<file path="config.mk">
export PLATFORM = ihp-sg13g2
export DESIGN_NAME = jzjpcc_execute_flat
export DESIGN_NICKNAME = d
export VERILOG_FILES = /design/src/rtl/jzjpcc_pkg.sv /design/src/rtl/jzjpcc_execute_if.sv /design/src/rtl/jzjpcc_execute_alu.sv /design/src/rtl/jzjpcc_execute.sv /design/src/flat_wrapper.sv
export SDC_FILE = /design/constraint.sdc
export NUM_CORES = 1
export LEC_CHECK = 0
export ABC_AREA = 1
export ABC_CLOCK_PERIOD_IN_PS = 5700
export BUFFER_PORTS_ARGS = -buffer_cell sg13g2_buf_2
export CAP_MARGIN = 10
export CORE_ASPECT_RATIO = 0.9
export CORE_MARGIN = 17
export CORE_UTILIZATION = 55
export DETAILED_ROUTE_END_ITERATION = 8
export GPL_TIMING_DRIVEN = 0
export PLACE_DENSITY = 0.79
export SKIP_LAST_GASP = 1
export SLEW_MARGIN = 10
export SYNTH_ARGS = -nofsm -noshare
export SYNTH_HDL_FRONTEND = slang
export SYNTH_SLANG_ARGS = --single-unit
</file>
<file path="constraint.sdc">
create_clock -name clock -period 5.7 [get_ports clock]
set_input_delay 1.14 -clock clock [delete_from_list [all_inputs] [get_ports clock]]
set_output_delay 1.14 -clock clock [all_outputs]
set_load 0.05 [all_outputs]
</file>
<file path="src/rtl/jzjpcc_pkg.sv">
// Shared encodings for the jzjpcc execute stage: operand-mux modes,
// ALU operation codes (RV32I funct3 encoding) and rd source selects.
package jzjpcc_pkg;

  // Operand selection applied before the ALU
  localparam logic [1:0] MUX_RS1_RS2  = 2'b00;
  localparam logic [1:0] MUX_RS1_IMM  = 2'b01;
  localparam logic [1:0] MUX_PC_IMM   = 2'b10;  // auipc
  localparam logic [1:0] MUX_ZERO_IMM = 2'b11;  // lui

  // ALU operations, identical to the RV32I OP/OP-IMM funct3 field
  localparam logic [2:0] ALU_ADD_SUB = 3'b000;
  localparam logic [2:0] ALU_SLL     = 3'b001;
  localparam logic [2:0] ALU_SLT     = 3'b010;
  localparam logic [2:0] ALU_SLTU    = 3'b011;
  localparam logic [2:0] ALU_XOR     = 3'b100;
  localparam logic [2:0] ALU_SRL_SRA = 3'b101;
  localparam logic [2:0] ALU_OR      = 3'b110;
  localparam logic [2:0] ALU_AND     = 3'b111;

  // Where the memory stage takes the rd write value from
  localparam logic RD_SRC_ALU = 1'b0;
  localparam logic RD_SRC_MEM = 1'b1;

endpackage

</file>
<file path="src/rtl/jzjpcc_execute_if.sv">
// Decode -> execute bundle. These are registered decode-stage fields with
// no handshake: the execute stage consumes them every cycle, and flow
// control comes only from the hazard unit's flush/stall on the execute
// module itself. The decode modport drives, the execute modport consumes.
interface jzjpcc_execute_if #(
  parameter int PC_MAX_B = 31
);
  logic              rdWriteEnable;
  logic              memoryWriteEnable;
  logic              rdSource;
  logic [2:0]        aluOperation;
  logic              aluMod;
  logic [1:0]        aluMuxMode;
  logic [4:0]        rdAddr;
  logic [2:0]        funct3;
  logic [31:0]       immediate;
  logic [PC_MAX_B:2] currentPC;
  logic [31:0]       rs1;
  logic [31:0]       rs2;
  logic [4:0]        rs1Addr;
  logic [4:0]        rs2Addr;

  modport decode (
    output rdWriteEnable, memoryWriteEnable, rdSource, aluOperation, aluMod,
           aluMuxMode, rdAddr, funct3, immediate, currentPC, rs1, rs2,
           rs1Addr, rs2Addr
  );

  modport execute (
    input rdWriteEnable, memoryWriteEnable, rdSource, aluOperation, aluMod,
          aluMuxMode, rdAddr, funct3, immediate, currentPC, rs1, rs2,
          rs1Addr, rs2Addr
  );
endinterface

</file>
<file path="src/rtl/jzjpcc_execute_alu.sv">
// Combinational RV32I ALU. Shift amounts use only b[4:0]; all arithmetic
// wraps modulo 2^32.
module jzjpcc_alu
  import jzjpcc_pkg::*;
(
  input  logic [31:0] a,
  input  logic [31:0] b,
  input  logic [2:0]  alu_operation,
  input  logic        alu_mod,
  output logic [31:0] result
);

  // Operation select; alu_mod picks sub over add and arithmetic over logical right shift
  always_comb begin
    result = '0;
    case (alu_operation)
      ALU_ADD_SUB: result = alu_mod ? (a - b) : (a + b);
      ALU_SLL:     result = a << b[4:0];
      ALU_SLT:     result = {31'b0, ($signed(a) < $signed(b))};
      ALU_SLTU:    result = {31'b0, (a < b)};
      ALU_XOR:     result = a ^ b;
      ALU_SRL_SRA: result = alu_mod ? 32'($signed(a) >>> b[4:0]) : (a >> b[4:0]);
      ALU_OR:      result = a | b;
      ALU_AND:     result = a & b;
      default:     result = '0;
    endcase
  end

endmodule

</file>
<file path="src/rtl/jzjpcc_execute.sv">
// Execute stage: forwards rs1/rs2 from memory and writeback, picks ALU
// operands, and registers the result plus control into the EX/MEM register.
// PC_MAX_B must match the parameter of the connected interface instance.
module jzjpcc_execute
  import jzjpcc_pkg::*;
#(
  parameter int PC_MAX_B = 31
) (
  input  logic                      clock,
  input  logic                      reset,
  jzjpcc_execute_if.execute         executeIF,
  output logic [4:0]                rdAddr_memory,
  output logic                      rdWriteEnable_memory,
  output logic                      memoryWriteEnable_memory,
  output logic                      rdSource_memory,
  output logic [2:0]                funct3_memory,
  output logic [31:0]               aluResult_memory,
  output logic [31:0]               rs2_memory,
  input  logic [4:0]                rdAddr_writeback,
  input  logic                      rdWriteEnable_writeback,
  input  logic [31:0]               rdWriteData_writeback,
  input  logic                      flush_memory,
  input  logic                      stall_memory
);

  logic [31:0] fwd_rs1;
  logic [31:0] fwd_rs2;
  logic [31:0] pc_extended;
  logic [31:0] operand_a;
  logic [31:0] operand_b;
  logic [31:0] alu_result;

  // x0 is never forwarded; a load in the memory stage is never forwarded
  // because its data does not exist yet (the hazard unit stalls instead).
  // The memory stage is younger than writeback, so it wins.
  function automatic logic [31:0] forward(input logic [4:0]  addr,
                                          input logic [31:0] if_value,
                                          input logic        mem_we,
                                          input logic        mem_src,
                                          input logic [4:0]  mem_rd,
                                          input logic [31:0] mem_value,
                                          input logic        wb_we,
                                          input logic [4:0]  wb_rd,
                                          input logic [31:0] wb_value);
    if (addr == 5'd0)                                     return if_value;
    if (mem_we && (mem_src == RD_SRC_ALU) && (mem_rd == addr)) return mem_value;
    if (wb_we && (wb_rd == addr))                         return wb_value;
    return if_value;
  endfunction

  // Forwarded register operands
  always_comb begin
    fwd_rs1 = forward(executeIF.rs1Addr, executeIF.rs1,
                      rdWriteEnable_memory, rdSource_memory, rdAddr_memory,
                      aluResult_memory, rdWriteEnable_writeback,
                      rdAddr_writeback, rdWriteData_writeback);
    fwd_rs2 = forward(executeIF.rs2Addr, executeIF.rs2,
                      rdWriteEnable_memory, rdSource_memory, rdAddr_memory,
                      aluResult_memory, rdWriteEnable_writeback,
                      rdAddr_writeback, rdWriteData_writeback);
  end

  // Word-aligned PC back to a zero-extended byte address
  always_comb begin
    pc_extended = '0;
    pc_extended[PC_MAX_B:2] = executeIF.currentPC;
  end

  // Operand muxes: register/register, register/imm, auipc, lui
  always_comb begin
    operand_a = fwd_rs1;
    operand_b = fwd_rs2;
    case (executeIF.aluMuxMode)
      MUX_RS1_RS2:  begin operand_a = fwd_rs1;     operand_b = fwd_rs2;             end
      MUX_RS1_IMM:  begin operand_a = fwd_rs1;     operand_b = executeIF.immediate; end
      MUX_PC_IMM:   begin operand_a = pc_extended; operand_b = executeIF.immediate; end
      MUX_ZERO_IMM: begin operand_a = '0;          operand_b = executeIF.immediate; end
      default:      begin operand_a = fwd_rs1;     operand_b = fwd_rs2;             end
    endcase
  end

  jzjpcc_alu u_alu (
    .a             (operand_a),
    .b             (operand_b),
    .alu_operation (executeIF.aluOperation),
    .alu_mod       (executeIF.aluMod),
    .result        (alu_result)
  );

  // EX/MEM register: reset > flush (bubble, data still loads) > stall (hold) > load
  always_ff @(posedge clock) begin
    if (reset) begin
      rdAddr_memory            <= '0;
      rdWriteEnable_memory     <= 1'b0;
      memoryWriteEnable_memory <= 1'b0;
      rdSource_memory          <= 1'b0;
      funct3_memory            <= '0;
      aluResult_memory         <= '0;
      rs2_memory               <= '0;
    end else if (flush_memory || !stall_memory) begin
      rdAddr_memory            <= executeIF.rdAddr;
      rdWriteEnable_memory     <= flush_memory ? 1'b0 : executeIF.rdWriteEnable;
      memoryWriteEnable_memory <= flush_memory ? 1'b0 : executeIF.memoryWriteEnable;
      rdSource_memory          <= executeIF.rdSource;
      funct3_memory            <= executeIF.funct3;
      aluResult_memory         <= alu_result;
      rs2_memory               <= fwd_rs2;
    end
  end

endmodule

</file>
<file path="src/flat_wrapper.sv">
// flat-port wrapper written by rule: the top's interface ports become plain ports
module jzjpcc_execute_flat import jzjpcc_pkg::*;
#(
  parameter int PC_MAX_B = 31
)
  (clock, reset, rdAddr_memory, rdWriteEnable_memory, memoryWriteEnable_memory, rdSource_memory, funct3_memory, aluResult_memory, rs2_memory, rdAddr_writeback, rdWriteEnable_writeback, rdWriteData_writeback, flush_memory, stall_memory, executeIF_rdWriteEnable, executeIF_memoryWriteEnable, executeIF_rdSource, executeIF_aluOperation, executeIF_aluMod, executeIF_aluMuxMode, executeIF_rdAddr, executeIF_funct3, executeIF_immediate, executeIF_currentPC, executeIF_rs1, executeIF_rs2, executeIF_rs1Addr, executeIF_rs2Addr);
  jzjpcc_execute_if #(.PC_MAX_B(PC_MAX_B)) executeIF_i ();
  input  logic clock;
  input  logic reset;
  output logic [4:0] rdAddr_memory;
  output logic rdWriteEnable_memory;
  output logic memoryWriteEnable_memory;
  output logic rdSource_memory;
  output logic [2:0] funct3_memory;
  output logic [31:0] aluResult_memory;
  output logic [31:0] rs2_memory;
  input  logic [4:0] rdAddr_writeback;
  input  logic rdWriteEnable_writeback;
  input  logic [31:0] rdWriteData_writeback;
  input  logic flush_memory;
  input  logic stall_memory;
  input wire logic [$bits(executeIF_i.rdWriteEnable)-1:0] executeIF_rdWriteEnable;
  input wire logic [$bits(executeIF_i.memoryWriteEnable)-1:0] executeIF_memoryWriteEnable;
  input wire logic [$bits(executeIF_i.rdSource)-1:0] executeIF_rdSource;
  input wire logic [$bits(executeIF_i.aluOperation)-1:0] executeIF_aluOperation;
  input wire logic [$bits(executeIF_i.aluMod)-1:0] executeIF_aluMod;
  input wire logic [$bits(executeIF_i.aluMuxMode)-1:0] executeIF_aluMuxMode;
  input wire logic [$bits(executeIF_i.rdAddr)-1:0] executeIF_rdAddr;
  input wire logic [$bits(executeIF_i.funct3)-1:0] executeIF_funct3;
  input wire logic [$bits(executeIF_i.immediate)-1:0] executeIF_immediate;
  input wire logic [$bits(executeIF_i.currentPC)-1:0] executeIF_currentPC;
  input wire logic [$bits(executeIF_i.rs1)-1:0] executeIF_rs1;
  input wire logic [$bits(executeIF_i.rs2)-1:0] executeIF_rs2;
  input wire logic [$bits(executeIF_i.rs1Addr)-1:0] executeIF_rs1Addr;
  input wire logic [$bits(executeIF_i.rs2Addr)-1:0] executeIF_rs2Addr;
  assign executeIF_i.rdWriteEnable = executeIF_rdWriteEnable;
  assign executeIF_i.memoryWriteEnable = executeIF_memoryWriteEnable;
  assign executeIF_i.rdSource = executeIF_rdSource;
  assign executeIF_i.aluOperation = executeIF_aluOperation;
  assign executeIF_i.aluMod = executeIF_aluMod;
  assign executeIF_i.aluMuxMode = executeIF_aluMuxMode;
  assign executeIF_i.rdAddr = executeIF_rdAddr;
  assign executeIF_i.funct3 = executeIF_funct3;
  assign executeIF_i.immediate = executeIF_immediate;
  assign executeIF_i.currentPC = executeIF_currentPC;
  assign executeIF_i.rs1 = executeIF_rs1;
  assign executeIF_i.rs2 = executeIF_rs2;
  assign executeIF_i.rs1Addr = executeIF_rs1Addr;
  assign executeIF_i.rs2Addr = executeIF_rs2Addr;
  jzjpcc_execute #(.PC_MAX_B(PC_MAX_B)) u_core (.clock(clock), .reset(reset), .executeIF(executeIF_i), .rdAddr_memory(rdAddr_memory), .rdWriteEnable_memory(rdWriteEnable_memory), .memoryWriteEnable_memory(memoryWriteEnable_memory), .rdSource_memory(rdSource_memory), .funct3_memory(funct3_memory), .aluResult_memory(aluResult_memory), .rs2_memory(rs2_memory), .rdAddr_writeback(rdAddr_writeback), .rdWriteEnable_writeback(rdWriteEnable_writeback), .rdWriteData_writeback(rdWriteData_writeback), .flush_memory(flush_memory), .stall_memory(stall_memory));
endmodule
</file>
==> results of run 1 <==
-- per-stage QoR --
stage | setup WS (ns) | instance area, um^2 | instances
global route | 0.0433 | 26100 | 2639
detailed placement | 0.0419 | 25300 | 2617
global placement | 0.735 | 24400 | 2489
floorplan | 1.34 | 22000 | 2226
CTS | 0.322 | 26100 | 2639
finish | 0.287 | 26100 | 2639
-- cells in the final DEF (no fill, tap or decap), types with 16 or more instances in the layout --
master / n
o21ai_1: 351
a221oi_1: 37
nand2_2: 81
buf_4: 16
a21oi_1: 226
nand3_1: 88
nand2b_1: 46
tiehi: 75
dfrbpq_1: 75
a22oi_1: 43
buf_1: 255
nor2_1: 196
buf_16: 16
nand2_1: 454
inv_1: 213
a21o_1: 27
and2_1: 24
buf_2: 270
nor3_1: 29
-- power by group through the flow --
stage / combinational (mW) / sequential [mW] / clock, mW
2_1_floorplan: 0.492 / 0.852 / 0
3_3_place_gp: 0.813 / 0.789 / 0
3_5_place_dp: 0.855 / 0.790 / 0
4_1_cts: 0.860 / 0.785 / 0.627
5_1_grt: 0.952 / 0.789 / 0.653
6_report: 0.897 / 0.786 / 0.625
-- registers in the layout, indices dropped and copies added, names as in the netlist --
| name | cells |
|---|---|
| u_core.memoryWriteEnable_memory | 1 |
| u_core.aluResult_memory | 32 |
| u_core.rdWriteEnable_memory | 1 |
| u_core.rdSource_memory | 1 |
| u_core.rdAddr_memory | 5 |
| u_core.rs2_memory | 32 |
| u_core.funct3_memory | 3 |
-- kinds of logic after synthesis --
group,count (synthesis),synth area share
buffers and inverters,393,0.133
and+or+nand+nor,966,0.365
xor gates and xnor gates,14,0.00947
other,1,0.000338
muxes,10,0.00846
DFF,75,0.171
AOI/OAI and AO/OA,693,0.313
-- metal layers --
metal,vias to the layer above,part of all wire
Metal5,-,0.011
Metal4,119,0.14
Metal3,1465,0.47
Metal2,7836,0.38
Metal1,8072,-
-- cell type report --
| cell class | count | area (um^2) | area share |
|---|---|---|---|
| Tie cell | 75 | 544 | 0.0209 |
| Inverter | 228 | 1300 | 0.0499 |
| Sequential cell | 75 | 3670 | 0.141 |
| Timing Repair Buffer | 391 | 3320 | 0.127 |
| Multi-Input combinational cell | 1683 | 14900 | 0.572 |
| Buffer | 165 | 1560 | 0.0597 |
| Clock inverter | 5 | 27.2 | 0.00104 |
| Clock buffer | 17 | 749 | 0.0287 |
-- how the worst max path moves through the flow --
stage | cells past startpoint | slack, ns | to | from
final | 37 | 0.29 | u_core.aluResult_memory[9] | executeIF_rs1Addr[0]
after global placement | 48 | 0.73 | u_core.aluResult_memory[31] | executeIF_rs2Addr[0]
after floorplan | 59 | 1.34 | u_core.aluResult_memory[30] | executeIF_rs2Addr[1]
after CTS | 37 | 0.32 | u_core.aluResult_memory[9] | executeIF_rs1Addr[0]
after detailed placement | 37 | 0.04 | u_core.aluResult_memory[9] | executeIF_rs1Addr[0]
after global routing | 37 | 0.04 | u_core.aluResult_memory[9] | executeIF_rs1Addr[0]
-- critical path, delay by kind of cell --
kind	cells	cell delay, ns
AOI/OAI and AO/OA	5	0.44
muxes	1	0.11
buffers and inverters	17	2.52
and+or+nand+nor	14	1.34
==> qor.txt, run 1 <==
Status: finished, violations left
Failing checks: fanout limit
Reg2reg path depth: 37
Mapped Area: 0.0215 mm^2
Synth Instances: 2152
TritonCTS clock tree: done
Grt ovf: 0
Metal2 WL: 31300 um
Reg clk slew, reported paths: 0.03 ns
DRC viols: 0
PortBufs: 263
Total GRT Usage: 0.195
Hold Path Depth: 2
Final ANT Viol Nets: 0
P&R area growth vs syn: 21.6%
Placement Rows: 49
Root Buffer: buf_8
Vias in the first global route: 15.9k
Gr busiest metal: Metal2
Metal2 Usage GRT: 0.425
Routed wl Metal3: 38600 um
Combinational Power Share: 0.389
CP startpoint kind: input port
Routing usage on Metal3: 0.333
Clk buf depth: 2
Area share of the largest cell type after synthesis: 0.171
Hold Startpoint: u_core.funct3_memory[0]
Max IR drop VDD: 0.00233 V
Sequential fraction of the synthesis area: 0.171
Die X: 242 um
Critical Path Max Stage Delay: 0.22 ns
Proportion of layout cells with a drive suffix above 1: 0.167
Final Max Slew Viols: 0
Largest net degree at the start of global routing: 17
Setup TNS: 0 ns
# hold bufs at CTS: 0
Largest area contributor in the netlist: dfrbpq_1
Hold Crit Endpoint: u_core.funct3_memory[0]
Metal4 WL: 11200 um
Slowest-stage cell, CP: nor3_1
Max-fanout violation count: 1
IO Pins: 270
Detailed router's first-iteration violation count: 1975
Die height: 221 um
Final setup skew: 0.0164 ns
Synth Warn #: 1
Util after Layout: 0.678
Seq cells post-synth: 75
Vias/cell: 6.63
Worst EP arrival: 5.56 ns
Initial core utilization: 0.557
Tot Pwr: 2.31 mW
# Post-CTS Setup Buffers: 0
CORE AREA: 0.0385 mm^2
Share of power burned in the clock network: 0.271
Most used cell along the critical path: buf_1
F_max: 185 MHz
First-pass GRT wire length: 116000 um
WL final: 82000 um
TritonRoute pass-1 iters: 5
Via count: 17.5k
Reg2reg setup slack: 0.94 ns
Commonest cells in the netlist: nand2_1, o21ai_1, a21oi_1, inv_1, nor2_1
Drt wl/cell: 31.1 um
Max-cap violations: 0
P_int: 1.47 mW
Switching Share: 0.364
Final setup viols: 0
Reg-to-Reg End: u_core.aluResult_memory[9]
Initial antenna violation count: 0
Crit Path Max Fanout: 8
Data required, critical path: 5.85 ns
Worst-Skew Late Latency: 0.31 ns
Clock sinks: 75
Synthesized area per cell: 9.97 um^2
Seq pwr share: 0.341
Num CTS Buffers: 17
Nets: 2831
Critical path class: in -> reg
Metal4 GRT Util: 0.0311
Worst hold path type: reg -> reg
Resized Gates After CTS: 0
HPWL after DPL: 70600 um
Unrepaired setup endpoints after global routing: false
Endpoints failing hold: 0
Power per cell area: 88.4 mW/mm^2
# H-tree levels: 4
Net Sw Power: 0.839 mW
Fin crit period: 5.41 ns
Measured slew at the worst slew-check pin: 0.401 ns
Final worst-path cycle share: 0.950
Count leader, synth: nand2_1
Ant. Diodes: 0
Unique masters post-synth: 35
Main flop type after synthesis: dfrbpq_1
Fillers: 2198
Slew headroom: 0.840
Hold WS: 0.294 ns
P_leak: 901 nW
Largest cells by area after synthesis: dfrbpq_1, nand2_1, o21ai_1, a21oi_1, nor2_1
Die ar.: 0.0536 mm^2
Gpl congestion: 0.680
Number of well taps: 0
Setup crit end kind: flop
Reg2Reg Launch Point: u_core.rdAddr_memory[0]
Note: power is estimated with default switching activity, not from simulation.
==> inputs of run 2 (changes only) <==
--- a/config.mk
+++ b/config.mk
@@ -9,7 +9,7 @@
 export ABC_CLOCK_PERIOD_IN_PS = 5700
 export BUFFER_PORTS_ARGS = -buffer_cell sg13g2_buf_2
 export CAP_MARGIN = 10
-export CORE_ASPECT_RATIO = 0.9
+export CORE_ASPECT_RATIO = 0.5
 export CORE_MARGIN = 17
 export CORE_UTILIZATION = 55
 export DETAILED_ROUTE_END_ITERATION = 8
==> qor.txt, run 2 (synthesis gave the netlist of run 1 again) <==
Max-fanout violation count: 1 (unchanged)
Endpoints failing hold: 0 (unchanged)
Root Buffer: buf_16
Max-cap violations: 0 (unchanged)
Reg2reg setup slack: 1.02 ns (+0.08 ns)
Metal4 WL: 10100 um (-10%)
Register Area: 0.00367 mm^2 (unchanged)
Die height: 174 um (-22%)
Die ar.: 0.0544 mm^2 (+1.5%)
Reg-to-Reg End: u_core.aluResult_memory[31]
Measured slew at the worst slew-check pin: 0.401 ns (+0.000157 ns)
Drt wl/cell: 31.7 um (+2.1%)
CP Depth: 51 (+38%)
Num CTS Buffers: 17 (unchanged)
Max IR drop VDD: 0.00698 V (+200%)
Tot Pwr: 2.33 mW (+0.81%)
Vias in the first global route: 16.0k (+0.30%)
# Post-CTS Setup Buffers: 0 (unchanged)
Fin crit period: 5.43 ns (+0.0182 ns)
Biggest regs: u_core.aluResult_memory x32, u_core.rs2_memory x32, u_core.rdAddr_memory x5
Hold Path Depth: 2 (unchanged)
Reg clk slew, reported paths: 0.03 ns (about the same)
Final Max Slew Viols: 0 (unchanged)
Hold WS: 0.286 ns (-0.00831 ns)
Gpl congestion: 0.713 (+4.9%)
Final ANT Viol Nets: 0 (unchanged)
Most frequent cells in the layout: nand2_1, o21ai_1, buf_2
Final worst-path cycle share: 0.953 (+0.00319)
Nets: 2831 (unchanged)
Final setup skew: 0.0179 ns (+0.00153 ns)
PortBufs: 263 (unchanged)
Worst hold path type: reg -> reg
Clock sinks: 75 (unchanged)
P_leak: 853 nW (-5.3%)
DRC viols: 0 (unchanged)
Proportion of layout cells with a drive suffix above 1: 0.167 (unchanged)
# H-tree levels: 4 (unchanged)
Largest net degree at the start of global routing: 17 (unchanged)
Final setup viols: 0 (unchanged)
Most common library cell in the layout ignoring fill and taps: nand2_1
Clk buf depth: 2 (unchanged)
Ant. Diodes: 0 (unchanged)
Grt ovf: 0 (unchanged)
Worst-Skew Late Latency: 0.23 ns (-0.08 ns)
Fillers: 2188 (-0.45%)
Detailed router's first-iteration violation count: 1918 (-2.9%)
Hold Crit Endpoint: u_core.memoryWriteEnable_memory
Reg2Reg Launch Point: u_core.rdSource_memory
Setup crit end kind: flop
Unrepaired setup endpoints after global routing: true
Multi-input combinational cell area: 0.0149 mm^2 (about the same)
Slew headroom: 0.840 (about the same)
Slowest-stage cell, CP: buf_1
Worst EP arrival: 5.52 ns (-0.04 ns)
Number of well taps: 0 (unchanged)
Setup ws final: 0.268 ns (-0.0182 ns)
WL final: 83700 um (+2.1%)
Via count: 17.4k (-0.53%)
IO Pins: 270 (unchanged)
Power per cell area: 89.1 mW/mm^2 (+0.69%)
Status: finished, violations left
Failing checks: fanout limit
CP startpoint kind: input port
F_max: 184 MHz (-0.33%)
Initial core utilization: 0.566 (+0.00802)
Critical Path Max Stage Delay: 0.17 ns (-0.05 ns)
First-pass GRT wire length: 119000 um (+2.6%)
TritonRoute pass-1 iters: 5 (unchanged)
Crit Path Max Fanout: 8 (unchanged)
Critical path class: in -> reg
Critical path launch point: executeIF_rs2Addr[0]
Crit path buf inv count: 8 (-9)
P&R area growth vs syn: 21.7%
# hold bufs at CTS: 0 (unchanged)
Resized Gates After CTS: 0 (unchanged)
Vias/cell: 6.59 (-0.53%)
Hold Startpoint: u_core.memoryWriteEnable_memory
Metal2 WL: 32200 um (+3.0%)
Initial antenna violation count: 0 (unchanged)
Total GRT Usage: 0.194 (about the same)
Place WS: 0.140 ns (+0.0982 ns)
Data required, critical path: 5.79 ns (-0.06 ns)
Delay-heaviest family, CP: simple AND/OR/NAND/NOR gates
Util after Layout: 0.688 (+0.0106)
Die X: 313 um (+29%)
CORE AREA: 0.0380 mm^2 (-1.4%)
Most used cell along the critical path: nand2_2
HPWL after DPL: 71800 um (+1.7%)
TritonCTS clock tree: done
Routed wl Metal3: 39500 um (+2.2%)
Placement Rows: 36 (-27%)
Reg2reg path depth: 52 (+41%)
==> run 2: cell count changes in the layout (fill, tap and decap cells not counted) <==
| cell | before | now |
|---|---|---|
| buf_1 | 255 | 256 |
| buf_16 | 16 | 17 |
| buf_2 | 270 | 269 |
| buf_8 | 15 | 14 |
| nor4_1 | 14 | 13 |
| nor4_2 | 0 | 1 |
==> run 2: area by class of cell <==
type	count	area share
clock inverters	5	0.00104
repair buffers	391	0.127
flip-flops and latches	75	0.141
multi-input cells	1683	0.571
plain buffers	165	0.0596
clock buffers	17	0.0295
tie cells	75	0.0208
inverters	228	0.0499
==> run 2: worst max path at each step <==
stage	end	slack, ns
2_1_floorplan	u_core.aluResult_memory[30]	1.34
3_3_place_gp	u_core.aluResult_memory[0]	0.56
4_1_cts	u_core.aluResult_memory[9]	0.33
6_report	u_core.aluResult_memory[31]	0.27
5_1_grt	u_core.aluResult_memory[9]	-0.02
3_5_place_dp	u_core.aluResult_memory[9]	0.14
==> run 2: report_power, final <==
part / switching [mW] / total [mW] / internal [mW]
clock network: 0.197 / 0.630 / 0.432
registers: 0.0253 / 0.788 / 0.762
logic: 0.625 / 0.909 / 0.283
==> run 2: per-stage QoR <==
step                TNS, ns  std cells  area [um^2]
global route        -0.0176       2639        26100
CTS                       0       2639        26100
finish                    0       2639        26100
floorplan                 0       2226        22000
global placement          0       2489        24400
detailed placement        0       2617        25300
==> run 2: tightest hold or removal path, cell delays in order (launching register included) <==
cell      delay, ns
dfrbpq_1       0.17
inv_1          0.03
a21oi_1        0.05
==> run 2: per-layer routing <==
| metal | vias to the layer above | track usage | part of all wire |
|---|---|---|---|
| Metal1 | 8055 | - | - |
| Metal2 | 7830 | 0.425 | 0.38 |
| Metal5 | - | 0.00854 | 0.023 |
| Metal4 | 148 | 0.0129 | 0.12 |
| Metal3 | 1366 | 0.339 | 0.47 |
==> inputs of run 3 (changes only) <==
--- a/config.mk
+++ b/config.mk
@@ -10,11 +10,12 @@
 export BUFFER_PORTS_ARGS = -buffer_cell sg13g2_buf_2
 export CAP_MARGIN = 10
 export CORE_ASPECT_RATIO = 0.5
-export CORE_MARGIN = 17
+export CORE_MARGIN = 20
 export CORE_UTILIZATION = 55
 export DETAILED_ROUTE_END_ITERATION = 8
 export GPL_TIMING_DRIVEN = 0
 export PLACE_DENSITY = 0.79
+export RECOVER_POWER = 25
 export SKIP_LAST_GASP = 1
 export SLEW_MARGIN = 10
 export SYNTH_ARGS = -nofsm -noshare
==> qor.txt, run 3 (synthesis gave the netlist of run 1 again) <==
Delay-heaviest family, CP: buffers and inverters
Combinational Power Share: 0.390 (about the same)
Worst-Skew Late Latency: 0.22 ns (about the same)
Clk buf depth: 2 (unchanged)
Worst hold path type: reg -> reg
Placement Rows: 36 (unchanged)
Worst setup path end: u_core.aluResult_memory[25]
Power per cell area: 89.1 mW/mm^2 (about the same)
Die ar.: 0.0574 mm^2 (+5.4%)
Most frequent cells in the layout: nand2_1, o21ai_1, buf_1
Nets: 2831 (unchanged)
Final ANT Viol Nets: 0 (unchanged)
# hold bufs at CTS: 0 (unchanged)
CP startpoint kind: input port
Max-fanout violation count: 1 (unchanged)
Clock sinks: 75 (unchanged)
TritonCTS clock tree: done
Unrepaired setup endpoints after global routing: false
Die X: 319 um (+1.9%)
IO Pins: 270 (unchanged)
Reg2Reg Launch Point: u_core.rdAddr_memory[0]
Final worst-path cycle share: 0.946 (-0.00704)
Reg2reg setup slack: 1.06 ns (+0.04 ns)
Final setup viols: 0 (unchanged)
# H-tree levels: 4 (unchanged)
Switching Share: 0.365 (+0.000683)
Proportion of layout cells with a drive suffix above 1: 0.155 (-0.0129)
Largest net degree at the start of global routing: 17 (unchanged)
Num CTS Buffers: 17 (unchanged)
Detailed router's first-iteration violation count: 1969 (+2.7%)
Initial antenna violation count: 0 (unchanged)
Max-cap violations: 0 (unchanged)
Reg2reg path depth: 35 (-33%)
Initial core utilization: 0.566 (unchanged)
PortBufs: 263 (unchanged)
Most common library cell in the layout ignoring fill and taps: nand2_1
Failing checks: fanout limit
Reg clk slew, reported paths: 0.03 ns (about the same)
Fin crit period: 5.39 ns (-0.0401 ns)
TritonRoute pass-1 iters: 5 (unchanged)
Data required, critical path: 5.77 ns (-0.02 ns)
WL final: 84800 um (+1.3%)
Root Buffer: buf_16
Total GRT Usage: 0.187 (-0.00708)
Grt ovf: 0 (unchanged)
Resized Gates After CTS: 0 (unchanged)
Share of power burned in the clock network: 0.270 (about the same)
Slowest-stage cell, CP: a221oi_1
CORE AREA: 0.0380 mm^2 (unchanged)
Biggest regs: u_core.aluResult_memory x32, u_core.rs2_memory x32, u_core.rdAddr_memory x5
Inst Count DP: 2617 (unchanged)
First-pass GRT wire length: 119000 um (-0.54%)
Critical path launch point: executeIF_rs1Addr[0]
Measured slew at the worst slew-check pin: 0.446 ns (+0.0442 ns)
P_int: 1.47 mW (-0.28%)
Status: finished, violations left
Ant. Diodes: 0 (unchanged)
Gpl congestion: 0.654 (-8.3%)
Reg-to-Reg End: u_core.aluResult_memory[25]
Drt wl/cell: 32.1 um (+1.3%)
Number of well taps: 0 (unchanged)
Tot Pwr: 2.32 mW (-0.18%)
Critical Path Max Stage Delay: 0.28 ns (+0.11 ns)
Seq pwr share: 0.339 (about the same)
# Post-CTS Setup Buffers: 0 (unchanged)
Crit Path Max Fanout: 8 (unchanged)
Most used cell along the critical path: buf_1
Setup TNS: 0 ns (unchanged)
Setup crit end kind: flop
Vias/cell: 6.63 (+0.59%)
Worst EP arrival: 5.46 ns (-0.06 ns)
Final Max Slew Viols: 0 (unchanged)
CP Depth: 35 (-31%)
Max IR drop VDD: 0.00431 V (-38%)
Die height: 180 um (+3.5%)
Net Sw Power: 0.848 mW (about the same)
Crit path buf inv count: 17 (+9)
DRC viols: 0 (unchanged)
P&R area growth vs syn: 21.5%
Layout Cells excl Fill: 2639 (unchanged)
Final setup skew: 0.0174 ns (-0.000533 ns)
Critical path class: in -> reg
P_leak: 848 nW (-0.65%)
Endpoints failing hold: 0 (unchanged)
Vias in the first global route: 16.1k (+0.87%)
Via count: 17.5k (+0.59%)
HPWL after DPL: 72900 um (+1.6%)
Slew headroom: 0.822 (-0.0176)
F_max: 185 MHz (+0.74%)
==> run 3: changes by cell type in the layout (fill, tap and decap cells not counted) <==
| cell | delta |
|---|---|
| buf_1 | +35 |
| nor3_2 | +1 |
| nor3_1 | -1 |
| buf_2 | -35 |
==> run 3: worst min-delay path by stage <==
| stage | from | end | slack [ns] | cells after the start |
|---|---|---|---|---|
| 2_1_floorplan | u_core.memoryWriteEnable_memory | u_core.memoryWriteEnable_memory | 0.41 | 2 |
| 3_3_place_gp | u_core.funct3_memory[2] | u_core.funct3_memory[2] | 0.28 | 2 |
| 3_5_place_dp | u_core.funct3_memory[1] | u_core.funct3_memory[1] | 0.28 | 2 |
| 4_1_cts | u_core.funct3_memory[2] | u_core.funct3_memory[2] | 0.29 | 2 |
| 5_1_grt | u_core.funct3_memory[1] | u_core.funct3_memory[1] | 0.31 | 2 |
| 6_report | u_core.funct3_memory[2] | u_core.funct3_memory[2] | 0.29 | 2 |
==> run 3: power groups by stage <==
stage                     sequential, mW  clock (mW)  combinational [mW]
after floorplan                    0.852           0               0.492
after global placement             0.790           0               0.829
after detailed placement           0.792           0               0.864
after CTS                          0.787       0.631               0.869
after global routing               0.790       0.653               0.959
final                              0.788       0.628               0.907
==> run 3: stage by stage <==
step	hold WS, ns	area, um^2	util	setup WS [ns]
finish	0.286	26100	0.687	0.308
global route	0.309	26100	0.687	0.0194
CTS	0.292	26100	0.688	0.292
detailed placement	0.279	25300	0.667	0.0813
global placement	0.275	24400	0.643	0.548
floorplan	0.412	22000	-	1.34
==> run 3: layer usage <==
| layer | wire [um] | GRT usage |
|---|---|---|
| Metal2 | 32400 | 0.408 |
| Metal3 | 40100 | 0.328 |
| Metal4 | 10100 | 0.0134 |
| Metal5 | 2220 | 0.00871 |
==> run 3: worst register-to-register path, delay by kind of cell (launching register included) <==
kind | cells | stage delay (ns)
and+or+nand+nor | 10 | 0.79
AOI/OAI and AO/OA | 7 | 0.97
muxes | 1 | 0.14
buffers and inverters | 17 | 2.41
DFF | 1 | 0.21
==> run 3: final cells by class <==
cell class / count / area (um^2)
Fill cell: 2249 / 11900
Tie cell: 75 / 544
Inverter: 228 / 1300
Clock inverter: 5 / 27.2
Multi-Input combinational cell: 1683 / 14900
Buffer: 165 / 1560
Sequential cell: 75 / 3670
Timing Repair Buffer: 391 / 3250
Clock buffer: 17 / 771
